The PDK used here is IHP SG13G2 with a modified .lib file: the timing, capacitance and power values were changed, while the .lef, .gds and wire RC files are unchanged. All results below are for the modified .lib, and differ from what the original PDK gives.

**src/rtl/ahb_lite_bus_matrix_dec.sv**
```systemverilog
// Single-master AHB-Lite address decoder and slave response multiplexer for ROM, RAM and peripheral slaves.
// An internal default slave answers unmapped NONSEQ/SEQ transfers with a two-cycle ERROR and counts them.
module ahb_lite_bus_matrix_dec #(
   parameter logic [15:0] S0_BASE = 16'h0000,
   parameter logic [15:0] S1_BASE = 16'h2000,
   parameter logic [15:0] S2_BASE = 16'h4000
) (
   input  logic        HCLK,
   input  logic        HRESETn,
   input  logic [31:0] HADDR,
   input  logic [1:0]  HTRANS,
   output logic        HSEL_S0,
   output logic        HSEL_S1,
   output logic        HSEL_S2,
   input  logic [31:0] HRDATA_S0,
   input  logic [31:0] HRDATA_S1,
   input  logic [31:0] HRDATA_S2,
   input  logic        HREADYOUT_S0,
   input  logic        HREADYOUT_S1,
   input  logic        HREADYOUT_S2,
   input  logic        HRESP_S0,
   input  logic        HRESP_S1,
   input  logic        HRESP_S2,
   output logic        HREADY,
   output logic [31:0] HRDATA,
   output logic        HRESP,
   output logic [7:0]  ERR_COUNT
);

   localparam int unsigned SEL_W  = 2;
   localparam int unsigned CNT_W  = 8;
   localparam int unsigned DATA_W = 32;

   localparam logic [SEL_W-1:0] SEL_S0  = SEL_W'(0);
   localparam logic [SEL_W-1:0] SEL_S1  = SEL_W'(1);
   localparam logic [SEL_W-1:0] SEL_S2  = SEL_W'(2);
   localparam logic [SEL_W-1:0] SEL_DEF = SEL_W'(3);
   localparam logic [CNT_W-1:0] CNT_MAX = {CNT_W{1'b1}};

   typedef enum logic [1:0] {
      IDLE = 2'd0,
      ERR1 = 2'd1,
      ERR2 = 2'd2
   } state_t;

   logic [SEL_W-1:0] decode_c;
   logic [SEL_W-1:0] dsel;
   state_t           state;
   logic             def_ready;
   logic             def_resp;
   logic [CNT_W-1:0] err_count;
   logic             err_start_c;
   logic             unused_bits;

   // Address-phase decode; lower matching slave index wins on overlapping bases.
   always_comb begin
      decode_c = SEL_DEF;
      if (HADDR[31:16] == S0_BASE)      decode_c = SEL_S0;
      else if (HADDR[31:16] == S1_BASE) decode_c = SEL_S1;
      else if (HADDR[31:16] == S2_BASE) decode_c = SEL_S2;
   end

   assign HSEL_S0 = (decode_c == SEL_S0);
   assign HSEL_S1 = (decode_c == SEL_S1);
   assign HSEL_S2 = (decode_c == SEL_S2);

   // Data-phase select follows each accepted address phase and holds through wait states.
   always_ff @(posedge HCLK or negedge HRESETn) begin
      if (!HRESETn) begin
         dsel <= SEL_DEF;
      end else if (HREADY) begin
         dsel <= decode_c;
      end
   end

   assign err_start_c = HREADY && (decode_c == SEL_DEF) && HTRANS[1];

   // Default slave: ready/resp are registered decodes of the next state.
   always_ff @(posedge HCLK or negedge HRESETn) begin
      if (!HRESETn) begin
         state     <= IDLE;
         def_ready <= 1'b1;
         def_resp  <= 1'b0;
         err_count <= '0;
      end else begin
         case (state)
            IDLE, ERR2: begin
               if (err_start_c) begin
                  state     <= ERR1;
                  def_ready <= 1'b0;
                  def_resp  <= 1'b1;
                  if (err_count != CNT_MAX) begin
                     err_count <= err_count + CNT_W'(1);
                  end
               end else begin
                  state     <= IDLE;
                  def_ready <= 1'b1;
                  def_resp  <= 1'b0;
               end
            end
            ERR1: begin
               state     <= ERR2;
               def_ready <= 1'b1;
               def_resp  <= 1'b1;
            end
            default: begin
               state     <= IDLE;
               def_ready <= 1'b1;
               def_resp  <= 1'b0;
            end
         endcase
      end
   end

   // Response mux driven by the data-phase owner.
   always_comb begin
      HREADY = def_ready;
      HRESP  = def_resp;
      HRDATA = '0;
      case (dsel)
         SEL_S0: begin
            HREADY = HREADYOUT_S0;
            HRESP  = HRESP_S0;
            HRDATA = HRDATA_S0;
         end
         SEL_S1: begin
            HREADY = HREADYOUT_S1;
            HRESP  = HRESP_S1;
            HRDATA = HRDATA_S1;
         end
         SEL_S2: begin
            HREADY = HREADYOUT_S2;
            HRESP  = HRESP_S2;
            HRDATA = HRDATA_S2;
         end
         default: begin
            HREADY = def_ready;
            HRESP  = def_resp;
            HRDATA = DATA_W'(0);
         end
      endcase
   end

   assign ERR_COUNT = err_count;

   // Address offset bits and HTRANS[0] play no part in decode.
   assign unused_bits = ^{HADDR[15:0], HTRANS[0]};

endmodule

```
**config.mk**
```make
export PLATFORM = ihp-sg13g2
export DESIGN_NAME = ahb_lite_bus_matrix_dec
export DESIGN_NICKNAME = d
export VERILOG_FILES = /design/src/rtl/ahb_lite_bus_matrix_dec.sv
export SDC_FILE = /design/constraint.sdc
export NUM_CORES = 1
export LEC_CHECK = 0
export BUFFER_PORTS_ARGS = -buffer_cell sg13g2_buf_4
export CAP_MARGIN = 20
export CORE_MARGIN = 20
export CORE_UTILIZATION = 38
export DETAILED_ROUTE_END_ITERATION = 10
export GPL_TIMING_DRIVEN = 0
export LIB_FILES = /design/modified/sg13g2_stdcell_typ_1p20V_25C.lib
export PLACE_DENSITY_LB_ADDON = 0.15
export SLEW_MARGIN = 5
export SYNTH_ARGS = -nofsm -noshare
export SYNTH_HDL_FRONTEND = slang
export SYNTH_SLANG_ARGS = --single-unit
```
**constraint.sdc**
```tcl
create_clock -name HCLK -period 2.45 [get_ports HCLK]
set_clock_uncertainty 0.2 [all_clocks]
set_input_delay 0.1225 -clock HCLK [delete_from_list [all_inputs] [get_ports HCLK]]
set_output_delay 0.1225 -clock HCLK [all_outputs]
set_load 0.02 [all_outputs]
```
**ihp-sg13g2_excerpts/config.mk**
```make
# Excerpt of ihp-sg13g2/config.mk
# The design's config.mk overrides what is set with ?=.
export DONT_USE_CELLS += \
sg13g2_lgcp_1 \
sg13g2_sighold \
sg13g2_slgcp_1 \
sg13g2_dfrbp_2
export IO_PLACER_V ?= Metal2
export IO_PLACER_H ?= Metal3
export MIN_ROUTING_LAYER    ?= Metal2
export MAX_ROUTING_LAYER    ?= Metal5
```
**ihp-sg13g2_excerpts/tech.lef**
```lef
# Excerpt of ihp-sg13g2/lef/sg13g2_tech.lef
LAYER Metal1
  TYPE ROUTING ;
  DIRECTION HORIZONTAL ;
  PITCH 0.42 ;
  WIDTH 0.16 ;
END Metal1
LAYER Metal2
  TYPE ROUTING ;
  DIRECTION VERTICAL ;
  PITCH 0.48 ;
  WIDTH 0.20 ;
END Metal2
LAYER Metal3
  TYPE ROUTING ;
  DIRECTION HORIZONTAL ;
  PITCH 0.42 ;
  WIDTH 0.20 ;
END Metal3
LAYER Metal4
  TYPE ROUTING ;
  DIRECTION VERTICAL ;
  PITCH 0.48 ;
  WIDTH 0.20 ;
END Metal4
LAYER Metal5
  TYPE ROUTING ;
  DIRECTION HORIZONTAL ;
  PITCH 0.42 ;
  WIDTH 0.20 ;
END Metal5
# Excerpt of ihp-sg13g2/lef/sg13g2_stdcell.lef
SITE CoreSite
  CLASS CORE ;
  SIZE 0.48 BY 3.78 ;
END CoreSite
```
**ihp-sg13g2_excerpts/setRC.tcl**
```tcl
# Excerpt of ihp-sg13g2/setRC.tcl
# kohm/um and pF/um, for estimates until the routed wires are extracted.
set_layer_rc -layer Metal2 -resistance 2.53519E-03 -capacitance 1.69121E-04
set_layer_rc -layer Metal3 -resistance 1.54329E-03 -capacitance 1.82832E-04
set_layer_rc -layer Metal4 -resistance 6.31424E-04 -capacitance 1.66454E-04
set_layer_rc -layer Metal5 -resistance 6.84051E-04 -capacitance 8.57431E-05
set_wire_rc -signal -resistance 2.07259E-03 -capacitance 1.73072E-04
set_wire_rc -clock -resistance 2.48603E-03 -capacitance 1.44812E-04
```
**ihp-sg13g2_excerpts/modified/cells.lib**
```liberty
/* Modified .lib (not the original IHP SG13G2 values) */
/* An excerpt, not the whole library; the values are the modified ones that the flow read. It holds,
   for a selection of cell families, the type with the most instances after synthesis of run 1. Some
   cells of the worst setup path after layout of run 1 are included. Delay tables are given for some
   arcs of that path, cut to the rows and columns near its slews and loads. Where several tables fit
   an arc's edges, the slowest sets its delay; tables that set no delay on this path are left out.
   Further tables are examples, with their first few index points only. Everything else is left out.
   */
/* /design/modified/sg13g2_stdcell_typ_1p20V_25C.lib (modified) */
library (sg13g2_stdcell_typ_1p20V_25C) {
  delay_model : table_lookup;
  capacitive_load_unit (1,pf);
  leakage_power_unit : "1pW";
  time_unit : "1ns";
  voltage_unit : "1V";
  nom_voltage : 1.2;
  power_lut_template (POWER_7x7ds1) {
    variable_1 : input_transition_time;
    variable_2 : total_output_net_capacitance;
  }
  lu_table_template (TIMING_DELAY_7x7ds1) {
    variable_1 : input_net_transition;
    variable_2 : total_output_net_capacitance;
  }
  power_lut_template (passive_POWER_7x1ds1) {
    variable_1 : input_transition_time;
  }
  cell (sg13g2_a22oi_1) {
    area : 10.8486;
    cell_leakage_power : 197.188;
    pin (Y) {
      direction : "output";
      function : "!((A1*A2)+(B1*B2))";
      timing () {
        related_pin : "B1";
        timing_sense : negative_unate;
        timing_type : combinational;
        when : "(A1 * !A2)";
        cell_rise (TIMING_DELAY_7x7ds1) {
          index_1 ("0.0186, 0.0966");
          index_2 ("0.001, 0.0234, 0.039");
          values ( \
            "0.088939, 0.295285, 0.435998", \
            "0.136646, 0.351354, 0.492503" \
          );
        }
      }
      internal_power () {
        related_pin : "B2";
        rise_power (POWER_7x7ds1) {
          index_1 ("0.0186, 0.0966");
          index_2 ("0.001, 0.0234, 0.039");
          values ( \
            "0.00405644, 0.00443948, 0.00442099", \
            "0.00364133, 0.00408502, 0.00417973" \
          );
        }
      }
    }
    pin (A1) {
      direction : "input";
      capacitance : 0.00207942;
    }
    pin (A2) {
      direction : "input";
      capacitance : 0.00207411;
    }
    pin (B1) {
      direction : "input";
      capacitance : 0.00203537;
    }
    pin (B2) {
      direction : "input";
      capacitance : 0.00202031;
    }
  }
  cell (sg13g2_and4_1) {
    area : 14.5152;
    cell_leakage_power : 182.291;
    pin (X) {
      direction : "output";
      function : "(A*B*C*D)";
      timing () {
        related_pin : "A";
        timing_sense : positive_unate;
        timing_type : combinational;
        cell_rise (TIMING_DELAY_7x7ds1) {
          index_1 ("0.0186, 0.0966");
          index_2 ("0.001, 0.0234");
          values ( \
            "0.163848, 0.283176", \
            "0.207158, 0.327475" \
          );
        }
      }
    }
    pin (A) {
      direction : "input";
      capacitance : 0.00199061;
    }
    pin (B) {
      direction : "input";
      capacitance : 0.00209646;
    }
    pin (C) {
      direction : "input";
      capacitance : 0.0020926;
    }
    pin (D) {
      direction : "input";
      capacitance : 0.00209929;
    }
  }
  cell (sg13g2_buf_1) {
    area : 7.2576;
    cell_leakage_power : 215.118;
    pin (X) {
      direction : "output";
      function : "A";
    }
    pin (A) {
      direction : "input";
      capacitance : 0.00201442;
    }
  }
  cell (sg13g2_buf_2) {
    area : 9.072;
    pin (X) {
      direction : "output";
      function : "A";
      timing () {
        related_pin : "A";
        timing_sense : positive_unate;
        timing_type : combinational;
        cell_rise (TIMING_DELAY_7x7ds1) {
          index_1 ("0.0186, 0.0966, 0.174, 0.3294");
          index_2 ("0.001, 0.0468");
          values ( \
            "0.0841024, 0.189303", \
            "0.140263, 0.247085", \
            "0.1766, 0.285643", \
            "0.229188, 0.344576" \
          );
        }
      }
    }
    pin (A) {
      direction : "input";
      capacitance : 0.00233114;
    }
  }
  cell (sg13g2_buf_4) {
    area : 14.5152;
    pin (X) {
      direction : "output";
      function : "A";
      timing () {
        related_pin : "A";
        timing_sense : positive_unate;
        timing_type : combinational;
        cell_rise (TIMING_DELAY_7x7ds1) {
          index_1 ("0.0186, 0.0966, 0.174");
          index_2 ("0.001, 0.0936, 0.156");
          values ( \
            "0.106294, 0.219708, 0.285741", \
            "0.168843, 0.284031, 0.34972", \
            "0.213104, 0.332001, 0.397437" \
          );
        }
      }
    }
    pin (A) {
      direction : "input";
      capacitance : 0.00329491;
    }
  }
  cell (sg13g2_buf_8) {
    area : 23.5872;
    pin (X) {
      direction : "output";
      function : "A";
      timing () {
        related_pin : "A";
        timing_sense : positive_unate;
        timing_type : combinational;
        cell_rise (TIMING_DELAY_7x7ds1) {
          index_1 ("0.0966, 0.174, 0.3294");
          index_2 ("0.001, 0.1872, 0.312");
          values ( \
            "0.140518, 0.251543, 0.317119", \
            "0.177414, 0.291384, 0.35682", \
            "0.230766, 0.35143, 0.416337" \
          );
        }
      }
    }
    pin (A) {
      direction : "input";
      capacitance : 0.00762354;
    }
  }
  cell (sg13g2_dfrbpq_1) {
    area : 48.9888;
    cell_leakage_power : 862.772;
    pin (Q) {
      direction : "output";
      function : "IQ";
      timing () {
        related_pin : "CLK";
        timing_sense : non_unate;
        timing_type : rising_edge;
        cell_rise (TIMING_DELAY_7x7ds1) {
          index_1 ("0.0186, 0.0966");
          index_2 ("0.001, 0.0234");
          values ( \
            "0.276672, 0.392154", \
            "0.343173, 0.459673" \
          );
        }
      }
    }
    pin (CLK) {
      direction : "input";
      capacitance : 0.00199417;
      internal_power () {
        rise_power (passive_POWER_7x1ds1) {
          index_1 ("0.0186, 0.0966, 0.174");
          values ( \
            "0.0124829, 0.0120464, 0.0120762" \
          );
        }
      }
    }
    pin (D) {
      direction : "input";
      capacitance : 0.00102213;
    }
    pin (RESET_B) {
      direction : "input";
      capacitance : 0.0036624;
    }
    ff (IQ,IQN) {
      clear : "RESET_B'";
      clocked_on : "CLK";
      next_state : "D";
    }
  }
  cell (sg13g2_inv_1) {
    area : 5.4432;
    cell_leakage_power : 134.197;
    pin (Y) {
      direction : "output";
      function : "!(A)";
      timing () {
        related_pin : "A";
        timing_sense : negative_unate;
        timing_type : combinational;
        cell_fall (TIMING_DELAY_7x7ds1) {
          index_1 ("0.0186, 0.0966, 0.174, 0.3294");
          index_2 ("0.001, 0.0234");
          values ( \
            "0.0228664, 0.0829704", \
            "0.0456368, 0.135527", \
            "0.0579678, 0.174679", \
            "0.0735633, 0.233266" \
          );
        }
      }
    }
    pin (A) {
      direction : "input";
      capacitance : 0.00272408;
    }
  }
  cell (sg13g2_mux2_1) {
    area : 18.144;
    cell_leakage_power : 450.8;
    pin (X) {
      direction : "output";
      function : "(!S*A0)+(S*A1)";
      timing () {
        related_pin : "S";
        timing_sense : negative_unate;
        timing_type : combinational;
        when : "(A0 * !A1)";
        cell_fall (TIMING_DELAY_7x7ds1) {
          index_1 ("0.0966, 0.174, 0.3294");
          index_2 ("0.001, 0.0234");
          values ( \
            "0.20811, 0.287976", \
            "0.233852, 0.313575", \
            "0.270776, 0.350613" \
          );
        }
      }
      internal_power () {
        related_pin : "S";
        rise_power (POWER_7x7ds1) {
          index_1 ("0.0186, 0.0966, 0.174");
          index_2 ("0.001, 0.0234");
          values ( \
            "0.012889, 0.0134295", \
            "0.0127593, 0.0132724", \
            "0.012715, 0.0131275" \
          );
        }
      }
    }
    pin (A0) {
      direction : "input";
      capacitance : 0.00280836;
    }
    pin (A1) {
      direction : "input";
      capacitance : 0.00291346;
    }
    pin (S) {
      direction : "input";
      capacitance : 0.00510081;
    }
  }
  cell (sg13g2_nand2_1) {
    area : 7.2576;
    cell_leakage_power : 132.43;
    pin (Y) {
      direction : "output";
      function : "!(A*B)";
      timing () {
        related_pin : "A";
        timing_sense : negative_unate;
        timing_type : combinational;
        cell_rise (TIMING_DELAY_7x7ds1) {
          index_1 ("0.0186, 0.0966");
          index_2 ("0.001, 0.0234");
          values ( \
            "0.0349857, 0.133765", \
            "0.0673066, 0.19945" \
          );
        }
      }
    }
    pin (A) {
      direction : "input";
      capacitance : 0.00196243;
    }
    pin (B) {
      direction : "input";
      capacitance : 0.00202512;
    }
  }
  cell (sg13g2_nor2b_1) {
    area : 9.072;
    cell_leakage_power : 291.778;
    pin (Y) {
      direction : "output";
      function : "!(A+!B_N)";
      timing () {
        related_pin : "A";
        timing_sense : negative_unate;
        timing_type : combinational;
        cell_rise (TIMING_DELAY_7x7ds1) {
          index_1 ("0.0186, 0.0966");
          index_2 ("0.001, 0.0234");
          values ( \
            "0.0374413, 0.178173", \
            "0.0617493, 0.215562" \
          );
        }
      }
    }
    pin (A) {
      direction : "input";
      capacitance : 0.00274807;
    }
    pin (B_N) {
      direction : "input";
      capacitance : 0.00212997;
    }
  }
  cell (sg13g2_o21ai_1) {
    area : 9.072;
    cell_leakage_power : 172.23;
    pin (Y) {
      direction : "output";
      function : "!((A1+A2)*B1)";
      timing () {
        related_pin : "A1";
        timing_sense : negative_unate;
        timing_type : combinational;
        cell_rise (TIMING_DELAY_7x7ds1) {
          index_1 ("0.0186, 0.0966");
          index_2 ("0.001, 0.0234, 0.039");
          values ( \
            "0.10962, 0.366748, 0.542814", \
            "0.156371, 0.419892, 0.596422" \
          );
        }
      }
    }
    pin (A1) {
      direction : "input";
      capacitance : 0.00242752;
    }
    pin (A2) {
      direction : "input";
      capacitance : 0.00240523;
    }
    pin (B1) {
      direction : "input";
      capacitance : 0.00231093;
    }
  }
  cell (sg13g2_or2_1) {
    area : 9.072;
    cell_leakage_power : 294.131;
    pin (X) {
      direction : "output";
      function : "(A+B)";
      timing () {
        related_pin : "A";
        timing_sense : positive_unate;
        timing_type : combinational;
        cell_rise (TIMING_DELAY_7x7ds1) {
          index_1 ("0.0186, 0.0966");
          index_2 ("0.001, 0.0234, 0.039");
          values ( \
            "0.0665127, 0.144362, 0.195613", \
            "0.110366, 0.188833, 0.240147" \
          );
        }
      }
    }
    pin (A) {
      direction : "input";
      capacitance : 0.00202437;
    }
    pin (B) {
      direction : "input";
      capacitance : 0.00188364;
    }
  }
  cell (sg13g2_xor2_1) {
    area : 14.5152;
    cell_leakage_power : 251.351;
    pin (X) {
      direction : "output";
      function : "(A^B)";
      timing () {
        related_pin : "A";
        timing_sense : non_unate;
        timing_type : combinational;
        cell_rise (TIMING_DELAY_7x7ds1) {
          index_1 ("0.0186, 0.0966, 0.174");
          index_2 ("0.001, 0.0234, 0.039");
          values ( \
            "0.0728205, 0.236427, 0.348481", \
            "0.108301, 0.277471, 0.389889", \
            "0.130014, 0.312021, 0.425381" \
          );
        }
      }
    }
    pin (A) {
      direction : "input";
      capacitance : 0.00568782;
    }
    pin (B) {
      direction : "input";
      capacitance : 0.00508425;
    }
  }
}
```
The following results are with the modified .lib, not the original.
Use of the excerpt's cells after synthesis of run 1
Instances and area: mux2_1 (number 40, total area 725.8 sq um); a22oi_1 (number 33, total area 358.0 sq um); inv_1 (number 33, total area 179.6 sq um); dfrbpq_1 (number 14, total area 685.8 sq um); buf_1 (number 12, total area 87.1 sq um); nand2_1 (number 8, total area 58.1 sq um); nor2b_1 (number 6, total area 54.4 sq um); and4_1 (number 2, total area 29.0 sq um); xor2_1 (number 2, total area 29.0 sq um); or2_1 (number 2, total area 18.1 sq um); buf_8 (number 1, total area 23.6 sq um); buf_4 (number 1, total area 14.5 sq um); buf_2 (number 1, total area 9.1 sq um); o21ai_1 (number 1, total area 9.1 sq um); other types (12) (number 28, total area 342.9 sq um); total (number 184, total area 2624.2 sq um).

Cell delays on the worst setup path of the routed design of run 1
Extracted parasitics: loads include the wires, and delays are computed at the effective capacitance, not at the whole load.

Path kind: register -> output. Launch clock arrival: 0.2549 ns.

Arcs: dfrbpq_1 (arc CLK -> Q, edges rise -> rise, input wire delay 0.0000 ns, slew at the input 0.0576 ns, load 0.0146 pF, cell delay 0.3806 ns); buf_8 (arc A -> X, edges rise -> rise, input wire delay 0.0001 ns, slew at the input 0.1201 ns, load 0.0192 pF, cell delay 0.1626 ns); buf_2 (arc A -> X, edges rise -> rise, input wire delay 0.0002 ns, slew at the input 0.0414 ns, load 0.0347 pF, cell delay 0.1781 ns); buf_2 (arc A -> X, edges rise -> rise, input wire delay 0.0001 ns, slew at the input 0.1197 ns, load 0.0192 pF, cell delay 0.1938 ns); buf_4 (arc A -> X, edges rise -> rise, input wire delay 0.0001 ns, slew at the input 0.0780 ns, load 0.0555 pF, cell delay 0.2210 ns); mux2_1 (arc S -> X, edges rise -> fall, input wire delay 0.0011 ns, slew at the input 0.1063 ns, load 0.0033 pF, cell delay 0.2195 ns); a22oi_1 (arc B1 -> Y, edges fall -> rise, input wire delay 0.0000 ns, slew at the input 0.0431 ns, load 0.0038 pF, cell delay 0.1299 ns); inv_1 (arc A -> Y, edges rise -> fall, input wire delay 0.0000 ns, slew at the input 0.1336 ns, load 0.0074 pF, cell delay 0.0807 ns); buf_4 (arc A -> X, edges fall -> fall, input wire delay 0.0001 ns, slew at the input 0.0555 ns, load 0.0242 pF, cell delay 0.1444 ns).

Data arrival time: 1.9676 ns. Required time: 2.1275 ns. Setup slack: 0.1599 ns.

The following results are with the modified .lib, not the original.
==> key figures, run 1 <==
Finish
  • Number of diodes: 0
  • Non-filler instance count after layout: 366
  • Layout cell share with drive strength beyond 1: 49.7%
  • Layout net count: 506
  • Synth-to-Final Area Change: 98.2%
  • Post-route cell area: 5200 um^2
  • Most common cell after layout, fill and taps aside: buf_4
  • Fill cell count: 282
  • Commonest cells after routing, fill and taps aside: buf_4 (172), mux2_1 (40), a22oi_1 (33), inv_1 (33), buf_1 (16)

Placed design
  • Port bufs: 165
  • Post-DP HPWL: 9720 um
  • Placer's final routability congestion estimate: 0.652
  • Placed insts: 363
  • Dpl cell area: 5120 um^2

Drt
  • Drt first pass iters: 4
  • Routed len/inst: 29.0 um
  • Vias/cell: 5.23
  • Metal2 Wirelength: 5670 um
  • WL Metal3: 4860 um
  • Drc violations: 0
  • Vias post-DR: 1914
  • Routed wl Metal4: 84 um
  • Iteration-0 DRC count of the detailed router: 86
  • WL final: 10600 um
  • Remaining antenna violation count: 0

Synth
  • Share of the yosys chip area belonging to registers: 26.1%
  • Syn avg cell area: 14.3 um^2
  • Top_reg_cell synth: dfrbpq_1
  • Distinct cells, synth: 26
  • Post-Syn Instances: 184
  • Cell area after synthesis: 2630 um^2
  • Syn_nets: 322
  • Ys Warns: 1
  • Seq cells post-synth: 14

Worst setup path
  • CP Buf/Inv Count: 6
  • Crit. Startpoint: dsel[1]$_DFFE_PN1P_
  • Crit Path Max Fanout: 8
  • Worst Path Arrival: 1.97 ns
  • Setup Crit Path Kind: register to primary output
  • Max incr delay on CP: 0.38 ns
  • Cell-by-cell trace of the critical path: buf_8, buf_2, buf_2, buf_4, mux2_1, a22oi_1, inv_1, buf_4
  • Startpoint Class: register
  • CP Data Required Time: 2.13 ns
  • Family with the most delay on the worst path: buffers and inverters
  • Critical path depth: 8
  • Critical Path Slowest Stage Cell: dfrbpq_1
  • Crit end category: primary output
  • Reg-to-Reg Start: dsel[1]$_DFFE_PN1P_
  • Worst Reg2Reg Path Length in Cells: 7

Min path
  • Worst hold-check path type: input port to register
  • WHS Path Cells: 3
  • Beginning of the worst hold path: HADDR[30]

STA
  • Final hold violations: 0
  • Final setup vio count: 0
  • Setup TNS: 0 ns
  • Pins Over Slew Limit: 0
  • Max transition margin: 86.8%
  • Worst Tran Pin Value: 0.332 ns
  • Max-fanout violation count: 0
  • Maximum clock frequency: 437 MHz
  • RSZ-0062 raised after global routing: no
  • Crit path time final: 2.29 ns
  • Final worst-path cycle share: 93.5%

GRT
  • Initial antenna violation count: 0
  • GRT Util Overall: 9.31%
  • Grt total ovfl: 0
  • Largest net degree at the start of global routing: 9
  • Number of global-route vias before repair: 1999
  • Global-route wire length before repair: 15600 um

Run status
  • Status: completed

Die
  • IO Pins: 183
  • # rows: 21
  • Core area: 6550 um^2
  • Die Area: 15200 um^2
  • Die height: 123 um
  • Die X: 123 um
  • Initial Utilization: 40.1%
  • # Taps: 0

Power
  • Leakage power: 294 nW
  • Maximum vdd drop: 3020 uV
  • Pwr dens: 160 nW/um^2

Clock network
  • CTS sink count: 14
  • CTS root buf: buf_4
  • CTS tree: built
  • Worst-skew pair later-pin latency: 0.26 ns
  • Post-CTS Setup Inserts: 0
  • Maximum clock insertion buffer count: 2
  • Hold Buf Count CTS: 0
  • Worst-path clk slew: 0.06 ns
  • H-tree Lvls: 1
  • TritonCTS Buffers: 3

Run
  • Max Cap Violations: 0
-- final timing paths --
check                                      endpoint  slack (ns)
max                                      HRDATA[16]        0.16
min                             dsel[1]$_DFFE_PN1P_       0.009
max reg2reg                ERR_COUNT[7]$_DFFE_PN0P_        0.28
min reg2reg                      state[1]$_DFF_PN0_        0.22
max in group asynchronous  ERR_COUNT[5]$_DFFE_PN0P_        1.69
min in group asynchronous        def_resp$_DFF_PN0_        0.23
-- worst reg2reg max path: stages, from the launching register on --
cell and delay [ns]:
dfrbpq_1 0.36, buf_8 0.16, buf_2 0.17, nor2b_1 0.11, or4_1 0.24, buf_4 0.15, a221oi_1 0.30, a21o_1 0.27
-- report_power, final --
group          internal (mW)  switching [mW]
sequential             0.433          0.0414
combinational          0.196          0.0890
clock                 0.0403          0.0342
-- metal layers --
layer,vias up,global-route usage (%),part of all wire [%]
Metal5,-,0,0
Metal2,852,23.2,53
Metal4,0,0,0.79
Metal1,1042,-,-
Metal3,20,15.0,46
-- sequential cells by signal (all words and copies together) (netlist names) --
signal	cells
def_resp	1
def_ready	1
state	2
dsel	2
ERR_COUNT	8
-- synthesized netlist by cell type, drive strengths merged, types with 2 or more instances --
master | n | area, um^2
mux2 | 40 | 726
a22oi | 33 | 358
inv | 33 | 180
buf | 15 | 134
dfrbpq | 14 | 686
nand2 | 8 | 58.1
a221oi | 7 | 102
nor2b | 6 | 54.4
nand4 | 3 | 32.7
nor2 | 3 | 21.8
nor4 | 3 | 32.7
a21o | 2 | 25.4
and2 | 2 | 18.1
and4 | 2 | 29.0
nand2b | 2 | 18.1
nand3 | 2 | 18.1
or2 | 2 | 18.1
xor2 | 2 | 29.0
-- through the flow --
| stage | utilization (%) | hold WS (ns) | setup slack, ns | total power [mW] |
|---|---|---|---|---|
| 4_1_cts | 79.2 | 0.00489 | 0.00535 | 0.837 |
| 3_3_place_gp | 76.6 | 0.187 | 0.496 | 0.757 |
| 2_1_floorplan | - | 0.0942 | 0.600 | 0.589 |
| 3_5_place_dp | 78.2 | 0.195 | 0.141 | 0.765 |
| 5_1_grt | 79.4 | 0.0130 | 0.0225 | 0.867 |
| 6_report | 79.4 | 0.00867 | 0.160 | 0.833 |
-- final cells by class --
type / instances / area, um^2 / area share, %
multi-input combinational: 122 / 1630 / 31.3
buffer: 15 / 140 / 2.68
sequential: 14 / 686 / 13.2
clock buffer: 3 / 43.5 / 0.837
inverter: 33 / 180 / 3.45
timing repair buffer: 179 / 2530 / 48.5
-- timing repair --
action / 4_1_cts / 5_1_grt
setup endpoints to repair: 27 / 26
resized for setup: 9 / 5
cloned: 0 / 0
-- cells by family (layout without fill, tap and decap cells) --
family / after synthesis / in the layout / synth area share [%]
muxes: 41 / 41 / 29.1
buffers and inverters: 48 / 230 / 12.0
xor gates and xnor gates: 2 / 2 / 1.11
AOI/OAI and AO/OA: 43 / 43 / 18.8
DFF: 14 / 14 / 26.1
and+or+nand+nor: 36 / 36 / 12.9
Power figures use the tool's default switching activity.
==> run 2: changes to the inputs <==
Settings changed: CORE_MARGIN 20 to 22, CORE_UTILIZATION 38 to 40.
Clock period 2.45 ns to 2.8 ns, I/O delays scaled along.
The following results are with the modified .lib, not the original.
==> run 2 against run 1 <==
Effect of this change: combinational power is 13% lower; non-clock buffer count unchanged; die area rose by 3.1%; sequential power down 12%; sequential share of layout area rose by 0.083 points; power decreased by 12%; first-iteration DRC count up 27%.
==> key figures, run 2 (synthesized netlist as in run 1, its figures left out) <==
Placed design
  • Placer's final routability congestion estimate: 0.676
  • Port bufs: 165
  • Post-DP HPWL: 10600 um

Run
  • Max Cap Violations: 0

Die
  • # Taps: 0
  • Initial Utilization: 41.0%
  • IO Pins: 183
  • Core area: 6400 um^2
  • Die height: 125 um
  • Die Area: 15600 um^2
  • Die X: 125 um
  • # rows: 21

Worst setup path
  • Max incr delay on CP: 0.39 ns
  • CP Data Required Time: 2.46 ns
  • Setup Crit Path Kind: register to primary output
  • Cell-by-cell trace of the critical path: buf_8, buf_1, buf_1, buf_2, mux2_1, a22oi_1, inv_1, buf_4
  • CP Buf/Inv Count: 6
  • Crit Path Max Fanout: 8
  • Family with the most delay on the worst path: buffers and inverters
  • Critical Path Slowest Stage Cell: dfrbpq_1
  • Worst Path Arrival: 2.22 ns
  • Startpoint Class: register
  • Cell mode on critical path: buf_1
  • Crit end category: primary output

Drt
  • Vias post-DR: 1987
  • Iteration-0 DRC count of the detailed router: 109
  • WL final: 11600 um
  • Routed len/inst: 31.6 um
  • Drc violations: 0
  • Remaining antenna violation count: 0
  • Drt first pass iters: 4
  • Vias/cell: 5.43

Clock network
  • Worst-path clk slew: 0.07 ns
  • Post-CTS Setup Inserts: 0
  • Maximum clock insertion buffer count: 2
  • H-tree Lvls: 1
  • Worst-skew pair later-pin latency: 0.27 ns
  • Hold Buf Count CTS: 0
  • CTS root buf: buf_4
  • CTS sink count: 14
  • Resized cells post-CTS: 0
  • CTS tree: built
  • TritonCTS Buffers: 3

Run status
  • Status: completed

Finish
  • Final core area utilization: 80.8%
  • Layout cell share with drive strength beyond 1: 47.5%
  • Number of diodes: 0
  • Commonest cells after routing, fill and taps aside: buf_4 (169), mux2_1 (40), a22oi_1 (33), inv_1 (33), buf_1 (23)
  • Synth-to-Final Area Change: 97.0%
  • Layout net count: 506
  • Most common cell after layout, fill and taps aside: buf_4
  • Largest register FFs: 8

GRT
  • Grt total ovfl: 0
  • Number of global-route vias before repair: 1911
  • GRT Util Overall: 9.82%
  • Initial antenna violation count: 0
  • Global-route wire length before repair: 16400 um
  • Largest net degree at the start of global routing: 9

STA
  • Crit path time final: 2.56 ns
  • RSZ-0062 raised after global routing: no
  • Worst hold-check slack: 0.0419 ns
  • Max transition margin: 86.4%
  • Final worst-path cycle share: 91.3%
  • Max-fanout violation count: 0
  • Final setup vio count: 0
  • Maximum clock frequency: 391 MHz
  • Worst Tran Pin Value: 0.341 ns
  • Pins Over Slew Limit: 0
  • Final hold violations: 0
  • Setup TNS: 0 ns

Power
  • Flop pwr share: 56.5%
  • Pwr dens: 142 nW/um^2
  • Leakage power: 276 nW
  • Clock Power Share: 9.8%
  • Switching power: 150 uW
  • Pwr Total: 735 uW
  • Switching Share: 20.4%
  • Maximum vdd drop: 1970 uV
  • Cell Int Power: 584 uW
  • Comb pwr share: 33.7%

Min path
  • Worst hold-check path type: input port to register
## run 2: changes by cell type in the layout (fill, tap and decap cells not counted)
cell	change
buf_1	+7
buf_2	-4
buf_4	-3
nor2b_1	+1
nor2b_2	-1
## run 2: per-layer routing
layer	wire length (um)	GRT usage [%]
Metal5	0	0
Metal4	80	0
Metal3	4630	13.4
Metal2	6860	27.8
## run 2: stage by stage
stage	instance area (um^2)	cells	setup WS, ns
floorplan	2630	184	0.950
global placement	5020	349	0.835
detailed placement	5120	363	0.405
CTS	5170	366	0.0719
global route	5170	366	0.0336
finish	5170	366	0.243
## run 2: worst paths after layout
check,to,startpoint,cells past startpoint,slack (ns)
max in group asynchronous,def_ready$_DFF_PN1_,HRESETn,3,1.67
setup reg to reg,ERR_COUNT[7]$_DFFE_PN0P_,dsel[1]$_DFFE_PN1P_,7,0.51
setup / recovery,HRDATA[5],dsel[1]$_DFFE_PN1P_,8,0.24
hold / removal,dsel[0]$_DFFE_PN1P_,HADDR[29],3,0.04
min in group asynchronous,ERR_COUNT[4]$_DFFE_PN0P_,HRESETn,2,0.32
hold reg to reg,state[1]$_DFF_PN0_,state[1]$_DFF_PN0_,1,0.25
## run 2: worst min-delay path, stage by stage
cell and delay [ns]:
buf_4 0.10, nor2b_1 0.07, mux2_1 0.14
## run 2: final cells by class
type,count,area (um^2)
fillers,267,1230
flip-flops and latches,14,686
inverters,33,180
clock buffers,3,43.5
plain buffers,15,134
repair buffers,179,2500
multi-input cells,122,1630
## run 2: power groups by stage
stage / sequential [mW] / combinational [mW] / clock [mW]
finish: 0.415 / 0.247 / 0.0721
global route: 0.423 / 0.265 / 0.0770
CTS: 0.415 / 0.250 / 0.0713
detailed placement: 0.421 / 0.249 / 0
global placement: 0.420 / 0.243 / 0
floorplan: 0.433 / 0.0822 / 0
==> run 3: changes to the inputs <==
--- a/config.mk
+++ b/config.mk
@@ -8,3 +8,2 @@
 export BUFFER_PORTS_ARGS = -buffer_cell sg13g2_buf_4
-export CAP_MARGIN = 20
 export CORE_MARGIN = 22
--- a/constraint.sdc
+++ b/constraint.sdc
@@ -4,2 +4,2 @@
 set_output_delay 0.14 -clock HCLK [all_outputs]
-set_load 0.02 [all_outputs]
+set_load 0.1 [all_outputs]
The following results are with the modified .lib, not the original.
==> run 3 against run 2 <==
Effect of this change: final area grew 0.28%; sequential share of layout area about the same; first-iteration DRC count increased by 6.4%; sequential cell count stayed put; largest power group unchanged; highest routed layer unchanged.
==> key figures, run 3 (synthesized netlist as in run 1, its figures left out) <==
Drt
  • Routed len/inst: 31.6 um
  • Vias/cell: 5.45
  • Iteration-0 DRC count of the detailed router: 116
  • Drc violations: 0
  • Drt first pass iters: 4
  • Vias post-DR: 1995
  • Remaining antenna violation count: 0
  • WL final: 11600 um

STA
  • Final worst-path cycle share: 93.3%
  • RSZ-0062 raised after global routing: no
  • Max-fanout violation count: 0
  • Maximum clock frequency: 383 MHz
  • Final hold violations: 0
  • Crit path time final: 2.61 ns
  • Final setup vio count: 0
  • Worst Tran Pin Value: 0.343 ns
  • Setup TNS: 0 ns
  • Max transition margin: 86.3%
  • Pins Over Slew Limit: 0

Finish
  • Number of diodes: 0
  • Layout net count: 506
  • Largest register FFs: 8
  • Most common cell after layout, fill and taps aside: buf_4
  • Synth-to-Final Area Change: 97.5%
  • Fill cell count: 265
  • Commonest cells after routing, fill and taps aside: buf_4 (171), mux2_1 (40), a22oi_1 (33), inv_1 (33), buf_1 (23)
  • Layout cell share with drive strength beyond 1: 47.8%

Die
  • Die X: 125 um
  • IO Pins: 183
  • # Taps: 0
  • Die height: 125 um
  • Initial Utilization: 41.0%
  • # rows: 21
  • Die Area: 15600 um^2
  • Core area: 6400 um^2

Min path
  • WHS Path Cells: 3
  • Worst hold-check path type: input port to register

Worst setup path
  • CP Buf/Inv Count: 6
  • Crit end category: primary output
  • Family with the most delay on the worst path: buffers and inverters
  • Max incr delay on CP: 0.39 ns
  • Startpoint Class: register
  • Crit Path Max Fanout: 8
  • CP Data Required Time: 2.46 ns
  • Worst Path Arrival: 2.27 ns
  • Setup Crit Path Kind: register to primary output
  • Cell-by-cell trace of the critical path: buf_8, buf_1, buf_1, buf_2, mux2_1, a22oi_1, inv_1, buf_4
  • Worst Reg2Reg Path Length in Cells: 7
  • Critical path depth: 8
  • Cell mode on critical path: buf_1
  • Critical Path Slowest Stage Cell: dfrbpq_1

Power
  • Pwr Total: 867 uW
  • Leakage power: 275 nW
  • Pwr dens: 167 nW/um^2
  • Maximum vdd drop: 2270 uV

Clock network
  • CTS sink count: 14
  • Worst-skew pair later-pin latency: 0.27 ns
  • CTS root buf: buf_4
  • H-tree Lvls: 1
  • Hold Buf Count CTS: 0
  • Worst-path clk slew: 0.07 ns
  • Maximum clock insertion buffer count: 2
  • CTS tree: built
  • TritonCTS Buffers: 3

GRT
  • Global-route wire length before repair: 16400 um
  • Largest net degree at the start of global routing: 9
  • Number of global-route vias before repair: 1910
  • Initial antenna violation count: 0
  • Grt total ovfl: 0
  • GRT Util Overall: 9.81%

Placed design
  • Post-DP HPWL: 10600 um
  • Placer's final routability congestion estimate: 0.676
  • Port bufs: 165

Run status
  • Status: completed

Run
  • Max Cap Violations: 0
-- run 3: tightest hold or removal path, stage by stage --
cell     delay (ns)
buf_4          0.10
nor2b_1        0.07
mux2_1         0.14
-- run 3: cell type report --
type                       count  area, um^2  share of cell area [%]
buffer                        15         134                    2.59
timing repair buffer         179        2510                    48.5
multi-input combinational    122        1630                    31.4
sequential                    14         686                    13.2
clock buffer                   3        43.5                   0.840
inverter                      33         180                    3.46
-- run 3: where the power goes --
| group | switching [mW] | internal [mW] | total, mW |
|---|---|---|---|
| Combinational | 0.206 | 0.173 | 0.379 |
| Sequential | 0.0373 | 0.378 | 0.415 |
| Clock | 0.0367 | 0.0354 | 0.0722 |
| Total | 0.280 | 0.586 | 0.867 |
-- run 3: per-stage QoR --
stage          hold slack, ns  setup WS (ns)  util, %  std cells  area [um^2]
5_1_grt                0.0457         0.0102     81.0        366         5190
3_3_place_gp            0.186          0.835     78.4        349         5020
2_1_floorplan           0.112          0.481        -        184         2630
3_5_place_dp            0.214          0.322     80.0        363         5120
4_1_cts                0.0396         0.0135     80.7        366         5170
6_report               0.0411          0.187     81.0        366         5190
-- run 3: timing repair --
item	4_1_cts	5_1_grt
setup buffers	0	0
endpoints found under the setup margin	1	18
resized for setup	1	5
-- run 3: worst paths after layout --
| kind | to | slack, ns | start |
|---|---|---|---|
| max in group asynchronous | def_ready$_DFF_PN1_ | 1.66 | HRESETn |
| max | HRDATA[11] | 0.19 | dsel[1]$_DFFE_PN1P_ |
| min | dsel[0]$_DFFE_PN1P_ | 0.04 | HADDR[29] |
| min in group asynchronous | ERR_COUNT[4]$_DFFE_PN0P_ | 0.32 | HRESETn |
| min reg2reg | state[1]$_DFF_PN0_ | 0.25 | state[1]$_DFF_PN0_ |
| max reg2reg | ERR_COUNT[7]$_DFFE_PN0P_ | 0.51 | dsel[1]$_DFFE_PN1P_ |
-- run 3: metal layers --
| layer | GRT usage [%] | part of all wire (%) | wire, um |
|---|---|---|---|
| Metal3 | 13.4 | 40 | 4650 |
| Metal4 | 0 | 0.76 | 88 |
| Metal2 | 27.7 | 59 | 6830 |
| Metal5 | 0 | 0 | 0 |
